File: src/rtl/wb_writeback_stage_if.sv
// wb_writeback_stage_if
// Bundles the MEM-stage retire handshake and the data-memory read return
// consumed by the write-back stage.
//   master: MEM stage / data memory side (drives instruction + load data)
//   slave : write-back stage (drives in_ready)
interface wb_writeback_stage_if;
  logic        in_valid;
  logic        in_ready;
  logic        in_regwrite;
  logic        in_memtoreg;
  logic [4:0]  in_writereg;
  logic [31:0] in_aluresult;
  logic [2:0]  in_loadtype;
  logic        mem_rvalid;
  logic [31:0] mem_rdata;

  modport master (
    output in_valid, in_regwrite, in_memtoreg, in_writereg,
           in_aluresult, in_loadtype, mem_rvalid, mem_rdata,
    input  in_ready
  );

  modport slave (
    input  in_valid, in_regwrite, in_memtoreg, in_writereg,
           in_aluresult, in_loadtype, mem_rvalid, mem_rdata,
    output in_ready
  );
endinterface

File: src/rtl/wb_writeback_stage.sv
// wb_writeback_stage
// Write-back stage of the MIPS pipeline and sole driver of the register-file
// write port. Accepts retired instructions from MEM, waits for load data when
// needed, aligns/extends sub-word loads (big-endian), suppresses writes to $0
// and misaligned loads, and presents each write for exactly one cycle.
// Ports:
//   clk, reset        : clock, synchronous active-high reset
//   bus (slave)       : MEM handshake + data-memory read return
//   RegWrite/writereg/writedata : register-file write port (registered)
//   fwd_valid/fwd_reg/fwd_data  : same-cycle bypass to ID (copies of above)
//   addr_err          : one-cycle pulse for a misaligned load
//   retired_count     : number of instructions retired (wraps)
module wb_writeback_stage (
  input  logic                        clk,
  input  logic                        reset,
  wb_writeback_stage_if.slave         bus,
  output logic                        RegWrite,
  output logic [4:0]                  writereg,
  output logic [31:0]                 writedata,
  output logic                        fwd_valid,
  output logic [4:0]                  fwd_reg,
  output logic [31:0]                 fwd_data,
  output logic                        addr_err,
  output logic [31:0]                 retired_count
);

  typedef enum logic [1:0] {
    ST_IDLE      = 2'd0,
    ST_WRITE     = 2'd1,
    ST_WAIT_LOAD = 2'd2
  } state_t;

  localparam logic [2:0] LT_LW  = 3'd0;
  localparam logic [2:0] LT_LB  = 3'd1;
  localparam logic [2:0] LT_LBU = 3'd2;
  localparam logic [2:0] LT_LH  = 3'd3;
  localparam logic [2:0] LT_LHU = 3'd4;

  // Bytes never misalign; halfwords need addr[0]=0; words (and the
  // undefined encodings, which act as LW) need addr[1:0]=0.
  function automatic logic load_misaligned(input logic [2:0] lt, input logic [1:0] a);
    logic m;
    case (lt)
      LT_LB, LT_LBU: m = 1'b0;
      LT_LH, LT_LHU: m = a[0];
      default:       m = (a != 2'b00);
    endcase
    return m;
  endfunction

  // Big-endian lane select: byte k sits at word[31-8k -: 8].
  function automatic logic [31:0] load_align(input logic [31:0] word, input logic [1:0] a,
                                             input logic [2:0] lt);
    logic [7:0]  b;
    logic [15:0] h;
    logic [31:0] r;
    case (a)
      2'd0:    b = word[31:24];
      2'd1:    b = word[23:16];
      2'd2:    b = word[15:8];
      default: b = word[7:0];
    endcase
    h = a[1] ? word[15:0] : word[31:16];
    case (lt)
      LT_LB:   r = {{24{b[7]}}, b};
      LT_LBU:  r = {24'd0, b};
      LT_LH:   r = {{16{h[15]}}, h};
      LT_LHU:  r = {16'd0, h};
      default: r = word;
    endcase
    return r;
  endfunction

  state_t      state_q, state_d;
  logic        regwrite_q, regwrite_d;
  logic [4:0]  writereg_q, writereg_d;
  logic [31:0] writedata_q, writedata_d;
  logic        addr_err_q, addr_err_d;
  logic [31:0] retired_q, retired_d;
  logic        pend_rw_q, pend_rw_d;
  logic [4:0]  pend_reg_q, pend_reg_d;
  logic [1:0]  pend_addr_q, pend_addr_d;
  logic [2:0]  pend_lt_q, pend_lt_d;

  logic in_ready_s;
  logic accept_s;
  logic mis_s;

  assign in_ready_s   = (state_q != ST_WAIT_LOAD);
  assign bus.in_ready = in_ready_s;
  assign accept_s     = bus.in_valid & in_ready_s;
  assign mis_s        = load_misaligned(pend_lt_q, pend_addr_q);

  // Next-state, write-port and pending-load computation.
  always_comb begin
    state_d     = state_q;
    regwrite_d  = 1'b0;
    addr_err_d  = 1'b0;
    writereg_d  = writereg_q;
    writedata_d = writedata_q;
    pend_rw_d   = pend_rw_q;
    pend_reg_d  = pend_reg_q;
    pend_addr_d = pend_addr_q;
    pend_lt_d   = pend_lt_q;

    // Every cycle spent in WRITE retires exactly one instruction.
    if (state_q == ST_WRITE) begin
      retired_d = retired_q + 32'd1;
    end else begin
      retired_d = retired_q;
    end

    case (state_q)
      ST_IDLE, ST_WRITE: begin
        if (accept_s) begin
          if (bus.in_memtoreg) begin
            pend_rw_d   = bus.in_regwrite;
            pend_reg_d  = bus.in_writereg;
            pend_addr_d = bus.in_aluresult[1:0];
            pend_lt_d   = bus.in_loadtype;
            state_d     = ST_WAIT_LOAD;
          end else begin
            regwrite_d  = bus.in_regwrite & (bus.in_writereg != 5'd0);
            writereg_d  = bus.in_writereg;
            writedata_d = bus.in_aluresult;
            state_d     = ST_WRITE;
          end
        end else begin
          state_d = ST_IDLE;
        end
      end
      ST_WAIT_LOAD: begin
        if (bus.mem_rvalid) begin
          regwrite_d  = pend_rw_q & (pend_reg_q != 5'd0) & ~mis_s;
          addr_err_d  = mis_s;
          writereg_d  = pend_reg_q;
          writedata_d = load_align(bus.mem_rdata, pend_addr_q, pend_lt_q);
          state_d     = ST_WRITE;
        end else begin
          state_d = ST_WAIT_LOAD;
        end
      end
      default: begin
        state_d = ST_IDLE;
      end
    endcase
  end

  // State and output registers; reset drops any pending load.
  always_ff @(posedge clk) begin
    if (reset) begin
      state_q     <= ST_IDLE;
      regwrite_q  <= 1'b0;
      writereg_q  <= 5'd0;
      writedata_q <= 32'd0;
      addr_err_q  <= 1'b0;
      retired_q   <= 32'd0;
      pend_rw_q   <= 1'b0;
      pend_reg_q  <= 5'd0;
      pend_addr_q <= 2'd0;
      pend_lt_q   <= 3'd0;
    end else begin
      state_q     <= state_d;
      regwrite_q  <= regwrite_d;
      writereg_q  <= writereg_d;
      writedata_q <= writedata_d;
      addr_err_q  <= addr_err_d;
      retired_q   <= retired_d;
      pend_rw_q   <= pend_rw_d;
      pend_reg_q  <= pend_reg_d;
      pend_addr_q <= pend_addr_d;
      pend_lt_q   <= pend_lt_d;
    end
  end

  assign RegWrite      = regwrite_q;
  assign writereg      = writereg_q;
  assign writedata     = writedata_q;
  assign addr_err      = addr_err_q;
  assign retired_count = retired_q;
  assign fwd_valid     = regwrite_q;
  assign fwd_reg       = writereg_q;
  assign fwd_data      = writedata_q;

endmodule

File: src/flat_wrapper.sv
// flat-port wrapper written by rule: the top's interface ports become plain ports
module wb_writeback_stage_flat 
  (clk, reset, RegWrite, writereg, writedata, fwd_valid, fwd_reg, fwd_data, addr_err, retired_count, bus_in_valid, bus_in_regwrite, bus_in_memtoreg, bus_in_writereg, bus_in_aluresult, bus_in_loadtype, bus_mem_rvalid, bus_mem_rdata, bus_in_ready);
  wb_writeback_stage_if bus_i ();
  input  logic clk;
  input  logic reset;
  output logic RegWrite;
  output logic [4:0] writereg;
  output logic [31:0] writedata;
  output logic fwd_valid;
  output logic [4:0] fwd_reg;
  output logic [31:0] fwd_data;
  output logic addr_err;
  output logic [31:0] retired_count;
  input wire logic [$bits(bus_i.in_valid)-1:0] bus_in_valid;
  input wire logic [$bits(bus_i.in_regwrite)-1:0] bus_in_regwrite;
  input wire logic [$bits(bus_i.in_memtoreg)-1:0] bus_in_memtoreg;
  input wire logic [$bits(bus_i.in_writereg)-1:0] bus_in_writereg;
  input wire logic [$bits(bus_i.in_aluresult)-1:0] bus_in_aluresult;
  input wire logic [$bits(bus_i.in_loadtype)-1:0] bus_in_loadtype;
  input wire logic [$bits(bus_i.mem_rvalid)-1:0] bus_mem_rvalid;
  input wire logic [$bits(bus_i.mem_rdata)-1:0] bus_mem_rdata;
  output wire logic [$bits(bus_i.in_ready)-1:0] bus_in_ready;
  assign bus_i.in_valid = bus_in_valid;
  assign bus_i.in_regwrite = bus_in_regwrite;
  assign bus_i.in_memtoreg = bus_in_memtoreg;
  assign bus_i.in_writereg = bus_in_writereg;
  assign bus_i.in_aluresult = bus_in_aluresult;
  assign bus_i.in_loadtype = bus_in_loadtype;
  assign bus_i.mem_rvalid = bus_mem_rvalid;
  assign bus_i.mem_rdata = bus_mem_rdata;
  assign bus_in_ready = bus_i.in_ready;
  wb_writeback_stage u_core (.clk(clk), .reset(reset), .bus(bus_i), .RegWrite(RegWrite), .writereg(writereg), .writedata(writedata), .fwd_valid(fwd_valid), .fwd_reg(fwd_reg), .fwd_data(fwd_data), .addr_err(addr_err), .retired_count(retired_count));
endmodule
File: config.mk
export PLATFORM = asap7
export DESIGN_NAME = wb_writeback_stage_flat
export DESIGN_NICKNAME = d
export VERILOG_FILES = /design/src/rtl/wb_writeback_stage_if.sv /design/src/rtl/wb_writeback_stage.sv /design/src/flat_wrapper.sv
export SDC_FILE = /design/constraint.sdc
export NUM_CORES = 1
export LEC_CHECK = 0
export CORE_ASPECT_RATIO = 1.4
export CORE_MARGIN = 2
export CORE_UTILIZATION = 47
export CORNER = TC
export DETAILED_ROUTE_END_ITERATION = 8
export DONT_BUFFER_PORTS = 1
export HOLD_SLACK_MARGIN = 15.0
export PLACE_DENSITY_LB_ADDON = 0.2
export SLEW_MARGIN = 40
export SYNTH_ARGS = -nofsm -noshare
export SYNTH_HDL_FRONTEND = slang
export SYNTH_SLANG_ARGS = --single-unit
export TNS_END_PERCENT = 20
File: constraint.sdc
# times in ps, capacitances in fF
create_clock -name clk -period 310 [get_ports clk]
set_clock_uncertainty 10 [all_clocks]
set_input_delay 62 -clock clk [delete_from_list [all_inputs] [get_ports clk]]
set_output_delay 62 -clock clk [all_outputs]
set_load 10 [all_outputs]
==> flow_summary.json, run 1 <==
{
  "outcome": "finished clean",
  "fin_hold_ws_ps": 18.8,
  "synth_top_area_share_pct": 33.8,
  "wirelength_m2_um": 599,
  "cts.clk_slew.worst_paths_ps": 26,
  "cts_tree": "built",
  "avgSynthCellArea_sq_um": 0.119,
  "cts_made_buffers": 9,
  "fp.dieH_um": 18.7,
  "required_ps": 362,
  "multi_input_area_sq_um": 38.1,
  "yosys.area.top_type": "DFFHQNx1",
  "min_period_over_period_pct": 98.3,
  "cp-start-kind": "flop",
  "async_flop_share_pct": 0,
  "grt.overflow.total": 0,
  "dieArea_sq_um": 271,
  "synth-main-ff-cell": "DFFHQNx1",
  "timing_hold_violations_final": 0,
  "fillers": 804,
  "grt_pass1_vias": 5613,
  "drtIter0Drc": 216,
  "critPathSlowestCell": "OR5x2",
  "cts_num_sinks": 84,
  "insertion_delay_ps": 64,
  "max_freq_mhz": 3280,
  "worst_slack_ps": 5.24,
  "final_max_slew_viol_count": 0,
  "crit_fanout": 12,
  "synth_seq_cells": 84,
  "pin_count": 188,
  "grt_max_degree": 33,
  "dp_hpwl_um": 1570,
  "rsz0062_at_grt": "false",
  "syn-instance-count": 609,
  "relSlewSlack_pct": 63.9,
  "synth_cell_types": 34,
  "synth_area_sq_um": 72.5,
  "powerDensity_mw_per_mm2": 10300,
  "ir_drop_mv": 4.35,
  "yosys-top-cells-count": "97 x INVx1, 84 x DFFHQNx1, 74 x BUFx2",
  "diodes": 0,
  "floorplan.initialDensity_pct": 48.6,
  "post_drt_via_cell_ratio": 7.59,
  "ys_seq_area_share_pct": 33.8,
  "synthTopCellsByArea": "DFFHQNx1 34%, BUFx2 7.4%, AO221x1 6.6%",
  "critPathKind": "reg -> reg",
  "routed_wl_um": 2020,
  "maxCapViolCount": 0,
  "hold_class": "in -> reg",
  "rows": 53,
  "tns_ps": 0,
  "grt_usage_pct": 8.55,
  "htreeDepth": 3,
  "wl_m4_um": 305,
  "grt_pass1_wl_um": 2970,
  "synth_most_common_cell": "INVx1",
  "instances_no_fill": 808,
  "dr.pass1.iters": 4,
  "dp_slack_ps": 1.47,
  "placed_cells": 716,
  "drive_gt1_share_pct": 40.6,
  "worst_slew_pin_slew_ps": 115,
  "fin_util_pct": 57.3,
  "seq_area_sq_um": 24.5,
  "drtAntennaViolNets": 0,
  "critPathCaptureType": "flop",
  "p_leak_nw": 79.9,
  "vias": 6132,
  "crit_path_cell_trace": "OR3x1 -> OR5x2 -> OR3x2 -> OR5x1 -> AND3x1",
  "die_w_um": 14.5,
  "m3WireLength_um": 989,
  "max_stage_delay_ps": 79,
  "setup_viol": 0,
  "gp_congestion": 0.603,
  "layout_min_cycle_time_ps": 305,
  "core_sq_um": 149,
  "final_nets": 776,
  "ys_warn_count": 1,
  "arrival_ps": 357,
  "clock_path_buffers": 2,
  "wire_per_inst_um": 2.50,
  "syn_nets": 687,
  "numPortBuffers": 0,
  "area_growth_pct": 17.9,
  "drc": 0,
  "clock-root-buffer": "BUFx4"
}
-- routing by layer --
layer | part of all wire, % | up-vias | track usage [%]
M4 | 15 | 157 | 5.35
M5 | 6.3 | 2 | 3.40
M6 | 0 | 0 | 0
M7 | 0 | - | 0
M1 | - | 2292 | -
M3 | 49 | 523 | 17.9
M2 | 30 | 3158 | 15.1
-- critical path: cells and delay by family, from the launching register on --
family / cells / cell delay (ps)
simple gates: 5 / 234
flops: 1 / 57
-- layout by cell type, fill, tap and decap left out, types with 14 or more instances in the layout --
| cell type | n |
|---|---|
| OA21x2 | 16 |
| BUFx3 | 78 |
| INVx1 | 95 |
| BUFx2 | 74 |
| OR4x1 | 14 |
| AO221x1 | 33 |
| OAI21x1 | 15 |
| NAND2x1 | 45 |
| AO32x1 | 31 |
| AND2x2 | 28 |
| AND3x1 | 21 |
| DFFHQNx1 | 83 |
| AO21x1 | 31 |
| OA211x2 | 39 |
| OR3x1 | 20 |
-- final timing paths --
path	from	end	slack (ps)	depth (start not counted)
hold / removal	bus_mem_rdata[16]	u_core.fwd_data[16]	19	2
hold reg to reg	u_core.fwd_data[21]	u_core.fwd_data[21]	53	2
setup reg to reg	u_core.retired_count[6]	u_core.retired_count[26]	5	5
setup / recovery	u_core.retired_count[6]	u_core.retired_count[26]	5	5
-- layout make-up --
| type | count | share of cell area (%) |
|---|---|---|
| Sequential cell | 84 | 28.7 |
| Clock inverter | 2 | 0.171 |
| Tap cell | 106 | 3.62 |
| Timing Repair Buffer | 155 | 14.8 |
| Inverter | 98 | 5.07 |
| Clock buffer | 13 | 3.12 |
| Multi-Input combinational cell | 350 | 44.5 |
-- kinds of logic after synthesis --
kind of cell | share of synthesized area (%)
AOI/OAI and AO/OA | 28.9
xor gates and xnor gates | 2.54
buffers and inverters | 13.8
DFF | 33.8
and+or+nand+nor | 20.9
-- where the power goes --
part | internal (mW) | switching (mW) | total [mW]
combinational | 0.0823 | 0.156 | 0.239
clock | 0.183 | 0.116 | 0.299
sequential | 0.339 | 0.00762 | 0.347
total | 0.604 | 0.280 | 0.884
-- through the flow --
stage | power (mW) | cell area (sq um)
detailed placement | 0.579 | 76.8
global route | 0.906 | 85.5
CTS | 0.883 | 84.0
global placement | 0.578 | 76.8
floorplan | 0.558 | 72.5
finish | 0.884 | 85.5
-- what timing repair did --
item                                    4_1_cts  5_1_grt
resized for setup                             5        5
endpoints found under the hold margin        40       19
setup buffers                                 3        0
endpoints found under the setup margin        3        4
hold buffers                                 55       19
No activity file was read; power rests on OpenSTA's default activity.
==> inputs of run 2 (changes only) <==
--- a/config.mk
+++ b/config.mk
@@ -9,6 +9,7 @@
 export CORE_MARGIN = 2
 export CORE_UTILIZATION = 47
 export CORNER = TC
+export CTS_BUF_LIST = BUFx4_ASAP7_75t_R BUFx8_ASAP7_75t_R
 export DETAILED_ROUTE_END_ITERATION = 8
 export DONT_BUFFER_PORTS = 1
 export HOLD_SLACK_MARGIN = 15.0
==> constraint.sdc (replaced) <==
# times in ps, capacitances in fF
create_clock -name clk -period 310 [get_ports clk]
set_clock_uncertainty 10 [all_clocks]
set_input_delay 31 -clock clk [delete_from_list [all_inputs] [get_ports clk]]
set_output_delay 31 -clock clk [all_outputs]
set_load 10 [all_outputs]
==> run 2 against run 1 <==
Effect of this change:
- register-to-register slack improved by 2 ps
- cell count increased by 15%
- sequential cell count did not move
- core utilization rose by 5.6 points
- via count increased by 11%
- total power is 6.9% lower
- cell area rose by 9.7%
- first-iteration DRC count fell by 14%
- combinational power is 13% higher
- sequential power about the same
- critical path type unchanged
- largest cell class unchanged
==> flow_summary.json, run 2 (same netlist as run 1, synthesis figures left out) <==
{
  "pin_count": 188,
  "fin_hold_ws_ps": 16.8,
  "dr.pass1.iters": 4,
  "outcome": "finished clean",
  "routed_wl_um": 2210,
  "critPathMostFrequentCell": "OR5x1",
  "critical_path_buf_inv_count": 1,
  "clkPwrFrac_pct": 25.2,
  "grt_pass1_vias": 6165,
  "p_switching_mw": 0.305,
  "drtIter0Drc": 185,
  "crit_fanout": 12,
  "numPortBuffers": 0,
  "drc": 0,
  "critPathSlowestCell": "DFFHQNx1",
  "tns_ps": 0,
  "max_freq_mhz": 3310,
  "insertion_delay_ps": 67,
  "worst_slack_ps": 7.44,
  "cts.clk_slew.worst_paths_ps": 33,
  "gp_congestion": 0.607,
  "grt_pass1_wl_um": 3210,
  "clock-root-buffer": "BUFx4",
  "ir_drop_mv": 3.37,
  "final_nets": 898,
  "cts_num_sinks": 84,
  "rows": 53,
  "critical-path-top-delay-family": "simple AND/OR/NAND/NOR gates",
  "diodes": 0,
  "critPathKind": "reg -> reg",
  "final_common_cell": "BUFx2",
  "crit_path_cell_trace": "OR3x1 -> OR5x1 -> BUFx3 -> OR3x2 -> OR5x1 -> AND3x1",
  "fp.dieH_um": 18.7,
  "grt_max_degree": 36,
  "pwr-share-seq_pct": 42.1,
  "min_period_over_period_pct": 97.6,
  "combPwrFrac_pct": 32.7,
  "dp_hpwl_um": 1580,
  "internal_power_mw": 0.518,
  "layout_min_cycle_time_ps": 303,
  "vias": 6799,
  "die_w_um": 14.5,
  "cp-start-kind": "flop",
  "swShare_pct": 37.1,
  "rsz0062_at_grt": "false",
  "setup_viol": 0,
  "seq_area_sq_um": 24.5,
  "grt_usage_pct": 9.18,
  "multi_input_area_sq_um": 38.0,
  "final_max_slew_viol_count": 0,
  "required_ps": 363,
  "dp_slack_ps": 2.98,
  "area_growth_pct": 29.4,
  "wire_per_inst_um": 2.37,
  "drtAntennaViolNets": 0,
  "max_stage_delay_ps": 58,
  "worst_slew_pin_slew_ps": 110,
  "grt.overflow.total": 0,
  "fillers": 773,
  "arrival_ps": 355,
  "powerDensity_mw_per_mm2": 8790,
  "htreeDepth": 3,
  "hold_class": "in -> reg",
  "relSlewSlack_pct": 65.6,
  "dieArea_sq_um": 271,
  "cts_made_buffers": 9,
  "most-common-layout-cells": "192 x BUFx2, 96 x INVx1, 83 x DFFHQNx1",
  "cts_tree": "built",
  "timing_hold_violations_final": 0,
  "clock_path_buffers": 2,
  "maxCapViolCount": 0,
  "floorplan.initialDensity_pct": 48.6,
  "fin_util_pct": 62.9,
  "critPathCaptureType": "flop",
  "drive_gt1_share_pct": 49.1,
  "power.total_mw": 0.823,
  "core_sq_um": 149,
  "p_leak_nw": 87.0,
  "postCtsSetupRepairBufs": 0,
  "post_drt_via_cell_ratio": 7.30
}
## run 2: cell count changes in the layout (fill, tap and decap cells not counted), sizes merged
cell / delta
CKINVDC: +2
BUF: +119
INV: +2
## run 2: power by group through the flow
| stage | logic [mW] | registers, mW | clock network [mW] |
|---|---|---|---|
| final | 0.269 | 0.347 | 0.207 |
| after floorplan | 0.198 | 0.360 | 0 |
| after detailed placement | 0.219 | 0.361 | 0 |
| after global routing | 0.277 | 0.348 | 0.219 |
| after CTS | 0.257 | 0.347 | 0.209 |
| after global placement | 0.218 | 0.361 | 0 |
## run 2: final timing paths
path	startpoint	end	slack (ps)	depth (start not counted)
max	u_core.retired_count[7]	u_core.retired_count[30]	7	6
min	bus_mem_rdata[20]	u_core.fwd_data[20]	17	4
max reg2reg	u_core.retired_count[7]	u_core.retired_count[30]	7	6
min reg2reg	u_core.fwd_data[12]	u_core.fwd_data[12]	53	2
## run 2: area by class of cell
type / instances / area share, %
Sequential cell: 84 / 26.1
Inverter: 98 / 4.60
Multi-Input combinational cell: 350 / 40.5
Clock inverter: 6 / 1.17
Timing Repair Buffer: 277 / 23.1
Clock buffer: 10 / 1.17
Tap cell: 106 / 3.30
## run 2: per-stage QoR
| stage | cells | instance area, sq um |
|---|---|---|
| 5_1_grt | 931 | 93.7 |
| 6_report | 931 | 93.7 |
| 2_1_floorplan | 609 | 72.5 |
| 3_3_place_gp | 723 | 77.5 |
| 3_5_place_dp | 723 | 77.5 |
| 4_1_cts | 888 | 90.6 |
## run 2: repair_timing
| action | 4_1_cts | 5_1_grt |
|---|---|---|
| resized for setup | 0 | 3 |
| hold endpoints to repair | 52 | 27 |
| setup endpoints to repair | 0 | 29 |
| hold buffers | 149 | 43 |
## run 2: routing by layer
metal / routed length [um] / part of all wire (%) / GRT usage, % / vias up
M7: 0 / 0 / 0 / -
M6: 0 / 0 / 0 / 0
M5: 126 / 5.7 / 3.34 / 0
M4: 329 / 15 / 4.23 / 170
M3: 1130 / 51 / 20.1 / 667
M2: 625 / 28 / 16.7 / 3425
M1: - / - / - / 2537
## run 2: tightest hold or removal path, stage by stage
cell	delay [ps]
BUFx2	15
BUFx2	17
AO221x1	26
AO32x1	24
